**config.mk**
```make
export PLATFORM = ihp-sg13g2
export DESIGN_NAME = intersection_ctrl
export DESIGN_NICKNAME = d
export VERILOG_FILES = /design/src/rtl/intersection_ctrl.sv
export SDC_FILE = /design/constraint.sdc
export NUM_CORES = 1
export LEC_CHECK = 0
export BUFFER_PORTS_ARGS = -buffer_cell sg13g2_buf_2
export CAP_MARGIN = 20
export CORE_MARGIN = 18
export CORE_UTILIZATION = 55
export DETAILED_ROUTE_END_ITERATION = 8
export GPL_TIMING_DRIVEN = 0
export PLACE_DENSITY = 0.87
export SYNTH_ARGS = -nofsm -noshare
export SYNTH_HDL_FRONTEND = slang
export SYNTH_SLANG_ARGS = --single-unit
```
**constraint.sdc**
```tcl
create_clock -name clk -period 2.8 [get_ports clk]
set_clock_uncertainty 0.05 [all_clocks]
set_input_delay 0.28 -clock clk [delete_from_list [all_inputs] [get_ports clk]]
set_output_delay 0.28 -clock clk [all_outputs]
set_load 0.1 [all_outputs]
```
**src/rtl/intersection_ctrl.sv**
```systemverilog
// Two-approach intersection sequencer: main road A rests in green, side road B is served on a
// latched sensor request. One internal down-counter times every interval.
//
// state | meaning
// ------+-----------------------------------------------
// A_GRN | main road green, rests here until a request
// A_YEL | main road yellow
// AR_A  | all-red clearance after A
// B_GRN | side road green, fixed length
// B_YEL | side road yellow
// AR_B  | all-red clearance after B (reset state)
module intersection_ctrl #(
   parameter int TW = 16
) (
   input  logic          clk,
   input  logic          rst,
   input  logic          sense_b,
   input  logic [TW-1:0] g_time,
   input  logic [TW-1:0] y_time,
   input  logic [TW-1:0] ar_time,
   output logic [2:0]    light_a,
   output logic [2:0]    light_b,
   output logic          req_pending,
   output logic [5:0]    state_oh
);

   typedef enum logic [5:0] {
      A_GRN = 6'b000001,
      A_YEL = 6'b000010,
      AR_A  = 6'b000100,
      B_GRN = 6'b001000,
      B_YEL = 6'b010000,
      AR_B  = 6'b100000
   } state_t;

   localparam logic [2:0] LT_GRN = 3'b100;
   localparam logic [2:0] LT_YEL = 3'b010;
   localparam logic [2:0] LT_RED = 3'b001;

   // Held as a plain vector so any bit pattern, including illegal ones, can be represented.
   logic [5:0]    state;
   logic [5:0]    state_nx;
   logic [TW-1:0] timer;
   logic [TW-1:0] timer_nx;
   logic          req_q;
   logic          req_nx;
   logic          expired;
   logic          enter_b;

   assign expired = (timer == '0);

   always_ff @(posedge clk or posedge rst) begin
      if (rst) begin
         state <= AR_B;
         timer <= '0;
         req_q <= 1'b0;
      end else begin
         state <= state_nx;
         timer <= timer_nx;
         req_q <= req_nx;
      end
   end

   always_comb begin
      state_nx = state;
      timer_nx = expired ? '0 : timer - 1'b1;
      enter_b  = 1'b0;
      light_a  = LT_RED;
      light_b  = LT_RED;
      case (state)
         A_GRN: begin
            light_a = LT_GRN;
            if (expired && req_q) begin
               state_nx = A_YEL;
               timer_nx = y_time;
            end
         end
         A_YEL: begin
            light_a = LT_YEL;
            if (expired) begin
               state_nx = AR_A;
               timer_nx = ar_time;
            end
         end
         AR_A: begin
            if (expired) begin
               state_nx = B_GRN;
               timer_nx = g_time;
               enter_b  = 1'b1;
            end
         end
         B_GRN: begin
            light_b = LT_GRN;
            if (expired) begin
               state_nx = B_YEL;
               timer_nx = y_time;
            end
         end
         B_YEL: begin
            light_b = LT_YEL;
            if (expired) begin
               state_nx = AR_B;
               timer_nx = ar_time;
            end
         end
         AR_B: begin
            if (expired) begin
               state_nx = A_GRN;
               timer_nx = g_time;
            end
         end
         default: begin
            // Corrupted state: both groups stay red and recover through a full clearance.
            state_nx = AR_B;
            timer_nx = ar_time;
         end
      endcase
   end

   // Entering B_GRN serves the request; clearing wins over a coincident sensor hit.
   assign req_nx      = enter_b ? 1'b0 : (req_q | sense_b);
   assign req_pending = req_q;
   assign state_oh    = state;

endmodule

```
==> results.py, run 1 <==
metrics = {
    "routing": {
        "drt_iter0_markers": 110,
        "wl_metal3_um": 2902,
        "wl_um": 6658,
        "remaining_drc_errors": 0,
        "vias": 1554,
        "dr.pass1.iters": 4,
        "vias_per_cell": 5.954,
        "ant_nets": 0,
        "routed-wl-metal4_um": 341,
        "drt-wirelength-per-cell_um": 25.51,
        "wl_metal2_um": 3414,
    },
    "synth": {
        "synthTopCellsByCount": "23 x dfrbpq_1, 16 x o21ai_1, 12 x and2_1",
        "synth_ff_type": "dfrbpq_1",
        "synth_top_area_cell": "dfrbpq_1",
        "synth_top_area_share": 0.4017,
        "yosysSeqAreaShare": 0.4017,
        "yosys.cell_count.top_type": "dfrbpq_1",
        "syn_nets": 230,
        "ys_ff_latch": 23,
        "synth_area_per_cell_sq_um": 15.67,
        "synth.cell_area_sq_um": 2805,
        "synth_cell_types": 30,
        "yosys_warnings": 1,
        "ys_top_cells_by_area": "dfrbpq_1 40%, o21ai_1 5.2%, xnor2_1 4.7%",
        "netlist_instances": 179,
    },
    "timing": {
        "fmax_mhz": 527.7,
        "slew_headroom": 0.8562,
        "setup_violations": 0,
        "drv_fanout": 0,
        "finalMaxSlewViolations": 0,
        "finalWorstSetupSlack_ns": 0.9050,
        "totalNegativeSetupSlack_ns": 0,
        "worst_pin_slew_ns": 0.3606,
        "finalHoldViolations": 0,
        "rsz0062_at_grt": "false",
        "min_period_ns": 1.895,
        "min_period_over_period": 0.6768,
    },
    "pwr": {
        "p_leak_nw": 100.6,
        "power_density_nw_per_um2": 163.3,
        "ir_worst_vdd_v": 0.001457,
    },
    "setup_path": {
        "cp.depth": 11,
        "crit_top_cell": "buf_1",
        "crit_fanout": 8,
        "crit_arrival_ns": 1.91,
        "slowest_stage": "or4_1",
        "critPathMaxStageDelay_ns": 0.23,
        "required_ns": 2.81,
        "path_buf_inv": 6,
        "cp-end-kind": "flop",
        "crit_path_cell_trace": "buf_2 -> buf_1 -> or4_1 -> nor2_1 -> or4_1 -> o21ai_1 -> buf_4 -> buf_1 -> buf_4 -> buf_1 -> o21ai_1",
        "crit_type": "flop to flop",
        "rrSetupSlack_ns": 0.91,
        "reg2reg_depth": 11,
        "start_kind": "flop",
        "crit_family": "buffers and inverters",
    },
    "final_layout": {
        "multi_input_area_sq_um": 1484,
        "syn_to_final_growth_pct": 26.52,
        "seq_area_sq_um": 1127,
        "final_nets": 313,
        "drive_above_1_share": 0.3257,
        "antennaDiodeCount": 0,
        "fillers": 244,
    },
    "clock_network": {
        "clk_pin_slew_ns": 0.04,
        "cts_buffer_depth": 2,
        "ctsRootBufferMaster": "buf_4",
        "htreeDepth": 2,
        "numCtsBuffers": 5,
        "cts_tree": "done",
        "cts_post_setup_buffers_inserted": 0,
        "ctsResizeCount": 0,
        "clock_sinks": 23,
        "ctsHoldBuffers": 0,
        "clk_latency_ns": 0.19,
    },
    "die": {
        "rows": 18,
        "die_w_um": 107.4,
        "dieHeight_um": 107.4,
        "start_util": 0.5803,
        "dieArea_sq_um": 11540,
        "core-area_sq_um": 4834,
        "tap_cells": 0,
        "boundaryPins": 64,
    },
    "placement": {
        "io_buffers": 63,
        "place_hpwl_um": 5329,
        "pre_cts_ws_ns": 0.9232,
        "place_congestion": 0.5886,
    },
    "global_route": {
        "antenna_found_initial": 0,
        "grt-ovfl-total": 0,
        "grt_max_degree": 9,
        "track_usage": 0.08346,
        "grt_pass1_wl_um": 10220,
        "grt_pass1_vias": 1600,
    },
    "outcome": {
        "status": "completed",
    },
    "job": {
        "drv_cap": 0,
    },
    "hold_path": {
        "hold_path_class": "input port to flop",
        "holdPathStages": 3,
    },
}
layout make-up:
class,count,share of cell area
Sequential cell,23,0.3175
Buffer,14,0.04550
Clock inverter,1,0.001534
Inverter,6,0.009202
Multi-Input combinational cell,136,0.4182
Clock buffer,5,0.02045
Timing Repair Buffer,76,0.1876
metal layers:
metal   GRT usage  vias up  part of all wire
Metal3     0.1269       58              0.44
Metal5          0        -                 0
Metal2     0.2129      674              0.51
Metal1          -      822                 -
Metal4   0.005111        0             0.051
registers in the layout, summed over array words and instances (netlist names):
register     flops
timer           16
req_pending      1
state_oh         6
cells by family after synthesis:
logic type / after synthesis / synth area share
AND/OR/NAND/NOR: 79 / 0.2814
AO/OA/AOI/OAI: 39 / 0.1480
flip-flops: 23 / 0.4017
buffers and inverters: 20 / 0.06922
XOR/XNOR: 13 / 0.06728
multiplexers: 5 / 0.03235
path summary, 6_finish.rpt:
check,endpoint,from
min in group asynchronous,state_oh[4],rst
hold / removal,timer[7],ar_time[7]
max in group asynchronous,req_pending,rst
setup / recovery,timer[9],state_oh[4]
hold reg to reg,state_oh[1],state_oh[1]
setup reg to reg,timer[9],state_oh[4]
report_power, final:
group          internal, mW         switching (mW)
Sequential            0.415  0.0000000000000000289
Clock                0.0669                 0.0695
Combinational        0.0182                0.00999
Total                 0.500                 0.0795
worst reg2reg max path, delay by kind of cell (launching register included):
kind | cells | stage delay, ns
AO/OA/AOI/OAI | 2 | 0.22
buffers and inverters | 6 | 0.88
flip-flops | 1 | 0.18
AND/OR/NAND/NOR | 3 | 0.43
layout by cell type, fill, tap and decap left out, types with 6 or more instances in the layout:
cell type / synthesis / final
a21oi_1: 6 / 6
a221oi_1: 8 / 8
a22oi_1: 8 / 8
and2_1: 12 / 12
buf_1: 4 / 17
buf_2: 4 / 67
buf_4: 5 / 10
dfrbpq_1: 23 / 23
inv_1: 6 / 7
nand2_1: 11 / 11
nand2b_1: 11 / 11
nand3_1: 10 / 10
nor2_1: 8 / 8
o21ai_1: 16 / 16
xnor2_1: 9 / 9
stage by stage:
step / power, mW / hold WS, ns / instances / util / cell area [sq um]
after floorplan: 0.4226 / 0.2709 / 179 / - / 2805
after global routing: 0.5988 / 0.2145 / 261 / 0.7342 / 3549
after CTS: 0.5823 / 0.2169 / 261 / 0.7342 / 3549
final: 0.5794 / 0.2212 / 261 / 0.7342 / 3549
after global placement: 0.4455 / 0.2891 / 242 / 0.6986 / 3377
after detailed placement: 0.4478 / 0.2481 / 255 / 0.7181 / 3471
No activity file was read; power rests on OpenSTA's default activity.
==> run 2, diff against run 1 <==
--- a/config.mk
+++ b/config.mk
@@ -5,13 +5,14 @@
 export SDC_FILE = /design/constraint.sdc
 export NUM_CORES = 1
 export LEC_CHECK = 0
+export ABC_AREA = 1
 export BUFFER_PORTS_ARGS = -buffer_cell sg13g2_buf_2
 export CAP_MARGIN = 20
 export CORE_MARGIN = 18
-export CORE_UTILIZATION = 55
+export CORE_UTILIZATION = 47
 export DETAILED_ROUTE_END_ITERATION = 8
 export GPL_TIMING_DRIVEN = 0
-export PLACE_DENSITY = 0.87
+export PLACE_DENSITY = 0.78
 export SYNTH_ARGS = -nofsm -noshare
 export SYNTH_HDL_FRONTEND = slang
 export SYNTH_SLANG_ARGS = --single-unit
==> constraint.sdc (replaced) <==
create_clock -name clk -period 1.7 [get_ports clk]
set_clock_uncertainty 0.05 [all_clocks]
set_input_delay 0.17 -clock clk [delete_from_list [all_inputs] [get_ports clk]]
set_output_delay 0.17 -clock clk [all_outputs]
set_load 0.1 [all_outputs]
==> run 2 against run 1 <==
Design area up 12%. Synthesized area increased by 7.2%. Worst hold slack worse by 0.12 ns. Maximum frequency increased by 22%. First-iteration DRC count down 18%. Count of clock-buffer cells in the layout is 2 higher. Sequential share of layout area down 3.2 points. Critical path type unchanged. Highest routed layer unchanged.
==> results.py, run 2 <==
metrics = {
    "pwr": {
        "ir_worst_vdd_v": 0.002676,
        "p_leak_nw": 151.0,
        "power_density_nw_per_um2": 363.2,
    },
    "die": {
        "tap_cells": 0,
        "start_util": 0.4991,
        "core-area_sq_um": 6024,
        "die_w_um": 116.0,
        "dieHeight_um": 116.0,
        "rows": 20,
        "dieArea_sq_um": 13450,
        "boundaryPins": 64,
    },
    "final_layout": {
        "final_cell_mix": "66 x buf_2, 42 x nand2_1, 40 x nand3_1",
        "largest_reg_flops": 16,
        "layout_commonest_cell": "buf_2",
        "syn_to_final_growth_pct": 32.71,
        "fin_util": 0.6623,
        "final_nets": 389,
        "antennaDiodeCount": 0,
        "final_cells": 339,
        "drive_above_1_share": 0.3481,
        "top_register": "timer",
    },
    "synth": {
        "yosysSeqAreaShare": 0.3748,
        "netlist_instances": 244,
        "synthTopCellsByCount": "46 x nand2_1, 40 x nand3_1, 37 x nor2_1",
        "yosys_warnings": 1,
        "synth_area_per_cell_sq_um": 12.32,
        "ys_ff_latch": 23,
        "ys_top_cells_by_area": "dfrbpq_1 37%, nand3_1 12%, nand2_1 11%",
        "synth_ff_type": "dfrbpq_1",
        "synth_cell_types": 25,
        "yosys.cell_count.top_type": "nand2_1",
        "synth_top_area_cell": "dfrbpq_1",
        "synth_top_area_share": 0.3748,
        "syn_nets": 295,
        "synth.cell_area_sq_um": 3006,
    },
    "clock_network": {
        "clk_latency_ns": 0.20,
        "clock_sinks": 23,
        "htreeDepth": 2,
        "clk_pin_slew_ns": 0.05,
        "numCtsBuffers": 5,
        "cts_tree": "done",
        "cts_buffer_depth": 2,
        "ctsRootBufferMaster": "buf_4",
    },
    "setup_path": {
        "cp-end-kind": "flop",
        "crit_type": "flop to flop",
        "crit_fanout": 8,
        "required_ns": 1.73,
        "crit_arrival_ns": 1.58,
        "start_kind": "flop",
    },
    "timing": {
        "worst_pin_slew_ns": 0.2326,
        "finalWorstSetupSlack_ns": 0.1474,
        "finalHoldViolations": 0,
        "setup_violations": 0,
        "drv_fanout": 0,
        "min_period_over_period": 0.9133,
        "fmax_mhz": 644.1,
        "finalMaxSlewViolations": 0,
        "min_period_ns": 1.553,
        "totalNegativeSetupSlack_ns": 0,
        "slew_headroom": 0.9072,
    },
    "global_route": {
        "grt_max_degree": 9,
        "track_usage": 0.07318,
        "grt-ovfl-total": 0,
        "grt_pass1_vias": 1753,
        "grt_pass1_wl_um": 10890,
        "antenna_found_initial": 0,
    },
    "job": {
        "drv_cap": 0,
    },
    "routing": {
        "wl_um": 7157,
        "ant_nets": 0,
        "vias": 1780,
        "remaining_drc_errors": 0,
        "drt-wirelength-per-cell_um": 21.11,
        "dr.pass1.iters": 4,
        "drt_iter0_markers": 90,
        "vias_per_cell": 5.251,
    },
    "placement": {
        "place_hpwl_um": 5579,
        "dp.cells": 317,
        "io_buffers": 63,
        "place_congestion": 0.5073,
        "pre_cts_ws_ns": -0.3061,
    },
    "outcome": {
        "status": "completed",
    },
    "hold_path": {
        "hold_path_class": "input port to flop",
    },
}
[run 2: kinds of logic after synthesis]
family | count (synthesis) | share of synthesized area
AO/OA/AOI/OAI | 12 | 0.03680
XOR/XNOR | 4 | 0.01931
buffers and inverters | 32 | 0.08208
flip-flops | 23 | 0.3748
AND/OR/NAND/NOR | 173 | 0.4870
[run 2: critical path: stages, from the launching register on]
cell	delay, ns
dfrbpq_1	0.22
inv_2	0.05
nor2_1	0.10
nand2_1	0.11
nor2_1	0.16
a21oi_1	0.15
buf_1	0.19
nand2b_2	0.16
buf_2	0.11
nor2b_1	0.06
nor2_1	0.04
nand3_1	0.04
[run 2: report_power, final]
part           total (mW)  switching, mW  internal [mW]
logic               0.314          0.148          0.166
clock network       0.247          0.124          0.123
registers           0.888         0.0432          0.844
total                1.45          0.315           1.13
[run 2: layout make-up]
cell class,count,area [sq um]
Fill cell,320,2034
Multi-Input combinational cell,189,1686
Sequential cell,23,1138
Timing Repair Buffer,87,802.0
Buffer,9,139.7
Inverter,23,132.5
Clock buffer,7,87.09
Clock inverter,1,5.443
[run 2: worst paths after layout]
| path | endpoint | cells past startpoint | slack, ns | start |
|---|---|---|---|---|
| worst max-delay path | timer[6] | 11 | 0.15 | state_oh[5] |
| worst min-delay path | timer[10] | 3 | 0.1 | ar_time[10] |
| worst max register to register | timer[6] | 11 | 0.15 | state_oh[5] |
| worst min register to register | state_oh[5] | 2 | 0.27 | state_oh[5] |
| max in group asynchronous | timer[15] | 4 | 0.98 | rst |
| min in group asynchronous | timer[3] | 3 | 0.32 | rst |
[run 2: metrics by stage]
| step | cell area (sq um) | total power [mW] | hold slack (ns) |
|---|---|---|---|
| after floorplan | 3090 | 1.108 | 0.2266 |
| after global placement | 3661 | 1.180 | 0.2503 |
| after detailed placement | 3734 | 1.190 | 0.2574 |
| after CTS | 3877 | 1.435 | 0.08760 |
| after global routing | 3990 | 1.512 | 0.08484 |
| final | 3990 | 1.449 | 0.09704 |
[run 2: layer usage]
metal | track usage | vias up | share of wire | wire (um)
Metal3 | 0.1143 | 27 | 0.45 | 3188
Metal5 | 0 | - | 0 | 0
Metal1 | - | 985 | - | -
Metal4 | 0 | 0 | 0.019 | 134
Metal2 | 0.1877 | 768 | 0.54 | 3834
[run 2: what timing repair did]
action                                  4_1_cts  5_1_grt
hold buffers                                  0        0
gates resized for setup                       4        8
pin swaps                                     3        8
setup buffers                                 5        9
endpoints found under the setup margin       22       21
==> run 3, diff against run 2 <==
--- a/config.mk
+++ b/config.mk
@@ -5,11 +5,10 @@
 export SDC_FILE = /design/constraint.sdc
 export NUM_CORES = 1
 export LEC_CHECK = 0
-export ABC_AREA = 1
 export BUFFER_PORTS_ARGS = -buffer_cell sg13g2_buf_2
 export CAP_MARGIN = 20
 export CORE_MARGIN = 18
-export CORE_UTILIZATION = 47
+export CORE_UTILIZATION = 46
 export DETAILED_ROUTE_END_ITERATION = 8
 export GPL_TIMING_DRIVEN = 0
 export PLACE_DENSITY = 0.78
==> run 3 against run 2 <==
Utilization is 1.3 points lower. Maximum frequency down 4.4%. Sequential power down 23%. Final cell count decreased by 17%. Sequential share of layout area rose by 1.2 points. Worst hold slack better by 0.0017 ns.
==> results.py, run 3 (synthesis gave the netlist of run 1 again) <==
metrics = {
    "clock_network": {
        "ctsRootBufferMaster": "buf_4",
        "numCtsBuffers": 5,
        "htreeDepth": 2,
        "cts_tree": "done",
        "clk_latency_ns": 0.20,
        "cts_buffer_depth": 2,
        "ctsHoldBuffers": 0,
        "clk_pin_slew_ns": 0.05,
        "clock_sinks": 23,
    },
    "final_layout": {
        "final_cell_area_sq_um": 3819,
        "final_nets": 331,
        "final_cell_mix": "72 x buf_2, 27 x buf_1, 18 x dfrbpq_1",
        "fin_util": 0.6497,
        "layout_commonest_cell": "buf_2",
        "antennaDiodeCount": 0,
        "largest_reg_flops": 16,
        "drive_above_1_share": 0.3879,
        "top_register": "timer",
        "final_cells": 281,
        "syn_to_final_growth_pct": 36.16,
    },
    "setup_path": {
        "start_kind": "flop",
        "crit_family": "buffers and inverters",
        "critPathMaxStageDelay_ns": 0.23,
        "cp-end-kind": "flop",
        "crit_fanout": 8,
        "crit_top_cell": "buf_4",
        "path_buf_inv": 6,
        "crit_arrival_ns": 1.64,
        "slowest_stage": "or4_1",
        "required_ns": 1.72,
        "crit_type": "flop to flop",
        "crit_path_cell_trace": "buf_2 -> buf_4 -> or4_1 -> nor2_1 -> or4_1 -> o21ai_1 -> buf_4 -> buf_2 -> buf_4 -> buf_4 -> o21ai_1",
    },
    "die": {
        "die_w_um": 114.1,
        "boundaryPins": 64,
        "dieArea_sq_um": 13020,
        "rows": 20,
        "tap_cells": 0,
        "core-area_sq_um": 5879,
        "dieHeight_um": 114.1,
        "start_util": 0.4772,
    },
    "hold_path": {
        "hold_path_class": "input port to flop",
    },
    "placement": {
        "io_buffers": 63,
        "placed_cell_area_sq_um": 3540,
        "place_hpwl_um": 5324,
        "dp.cells": 255,
        "place_congestion": 0.5626,
        "pre_cts_ws_ns": -0.1836,
    },
    "routing": {
        "wl_um": 6793,
        "vias": 1593,
        "remaining_drc_errors": 0,
        "dr.pass1.iters": 4,
        "drt-wirelength-per-cell_um": 24.17,
        "vias_per_cell": 5.669,
        "ant_nets": 0,
        "drt_iter0_markers": 64,
        "wl_metal3_um": 2905,
        "wl_metal2_um": 3838,
        "routed-wl-metal4_um": 49,
    },
    "job": {
        "drv_cap": 0,
    },
    "pwr": {
        "p_leak_nw": 152.3,
        "ir_worst_vdd_v": 0.002432,
        "power_density_nw_per_um2": 256.7,
    },
    "timing": {
        "min_period_over_period": 0.9555,
        "setup_violations": 0,
        "finalHoldViolations": 0,
        "finalMaxSlewViolations": 0,
        "min_period_ns": 1.624,
        "slew_headroom": 0.8995,
        "drv_fanout": 0,
        "finalWorstSetupSlack_ns": 0.07565,
        "fmax_mhz": 615.6,
        "totalNegativeSetupSlack_ns": 0,
        "worst_pin_slew_ns": 0.2520,
    },
    "global_route": {
        "antenna_found_initial": 0,
        "track_usage": 0.07335,
        "grt-ovfl-total": 0,
        "grt_pass1_vias": 1656,
        "grt_max_degree": 9,
        "grt_pass1_wl_um": 10480,
    },
    "outcome": {
        "status": "completed",
    },
}
## run 3: cell types whose count changed in the layout (fill, tap and decap cells not counted), moves of 10 or more
cell     delta
nor2b_1    -16
nor2_2     -12
o21ai_1    +10
and2_1     +11
nor2_1     -22
inv_1      -15
nand3_1    -30
nand2_1    -39
## run 3: routing by layer
layer / global-route usage / vias to the layer above / share of wire
Metal1: - / 861 / -
Metal4: 0 / 0 / 0.0072
Metal5: 0 / - / 0
Metal2: 0.1896 / 720 / 0.56
Metal3: 0.1129 / 12 / 0.43
## run 3: final cells by class
cell class                 instances  area (sq um)
fill                             316          2059
multi-input combinational        136          1524
sequential                        23          1136
timing repair buffer              94         841.9
buffer                            14         192.3
clock buffer                       7         87.09
inverter                           6         32.66
clock inverter                     1         5.443
## run 3: per-stage QoR
step           total power, mW  hold slack [ns]
2_1_floorplan           0.6967           0.2274
3_3_place_gp            0.7357           0.2878
3_5_place_dp            0.7393           0.2477
4_1_cts                 0.9835          0.09420
5_1_grt                  1.012          0.09403
6_report                0.9804          0.09875
## run 3: what timing repair did
action,CTS,global route
pin swaps,6,6
resized for setup,8,7
endpoints found under the setup margin,21,19
setup buffers,8,10
## run 3: worst paths after layout
check                                  from     endpoint  slack, ns  cells after the start
worst max-delay path            state_oh[4]    timer[10]       0.08                     11
worst min-delay path             ar_time[6]     timer[6]        0.1                      3
worst max register to register  state_oh[4]    timer[10]       0.08                     11
worst min register to register  state_oh[1]  state_oh[1]       0.27                      2
max in group asynchronous               rst  state_oh[3]       0.98                      4
min in group asynchronous               rst  state_oh[4]       0.30                      3
## run 3: power breakdown
part	switching, mW	total, mW	internal [mW]
sequential	0.0000000000000000424	0.683	0.683
clock	0.126	0.249	0.124
combinational	0.0180	0.0480	0.0300
## run 3: worst min-delay path, stage by stage
cell and delay, ns:
buf_2 0.06, nand2_2 0.03, nand3_1 0.05
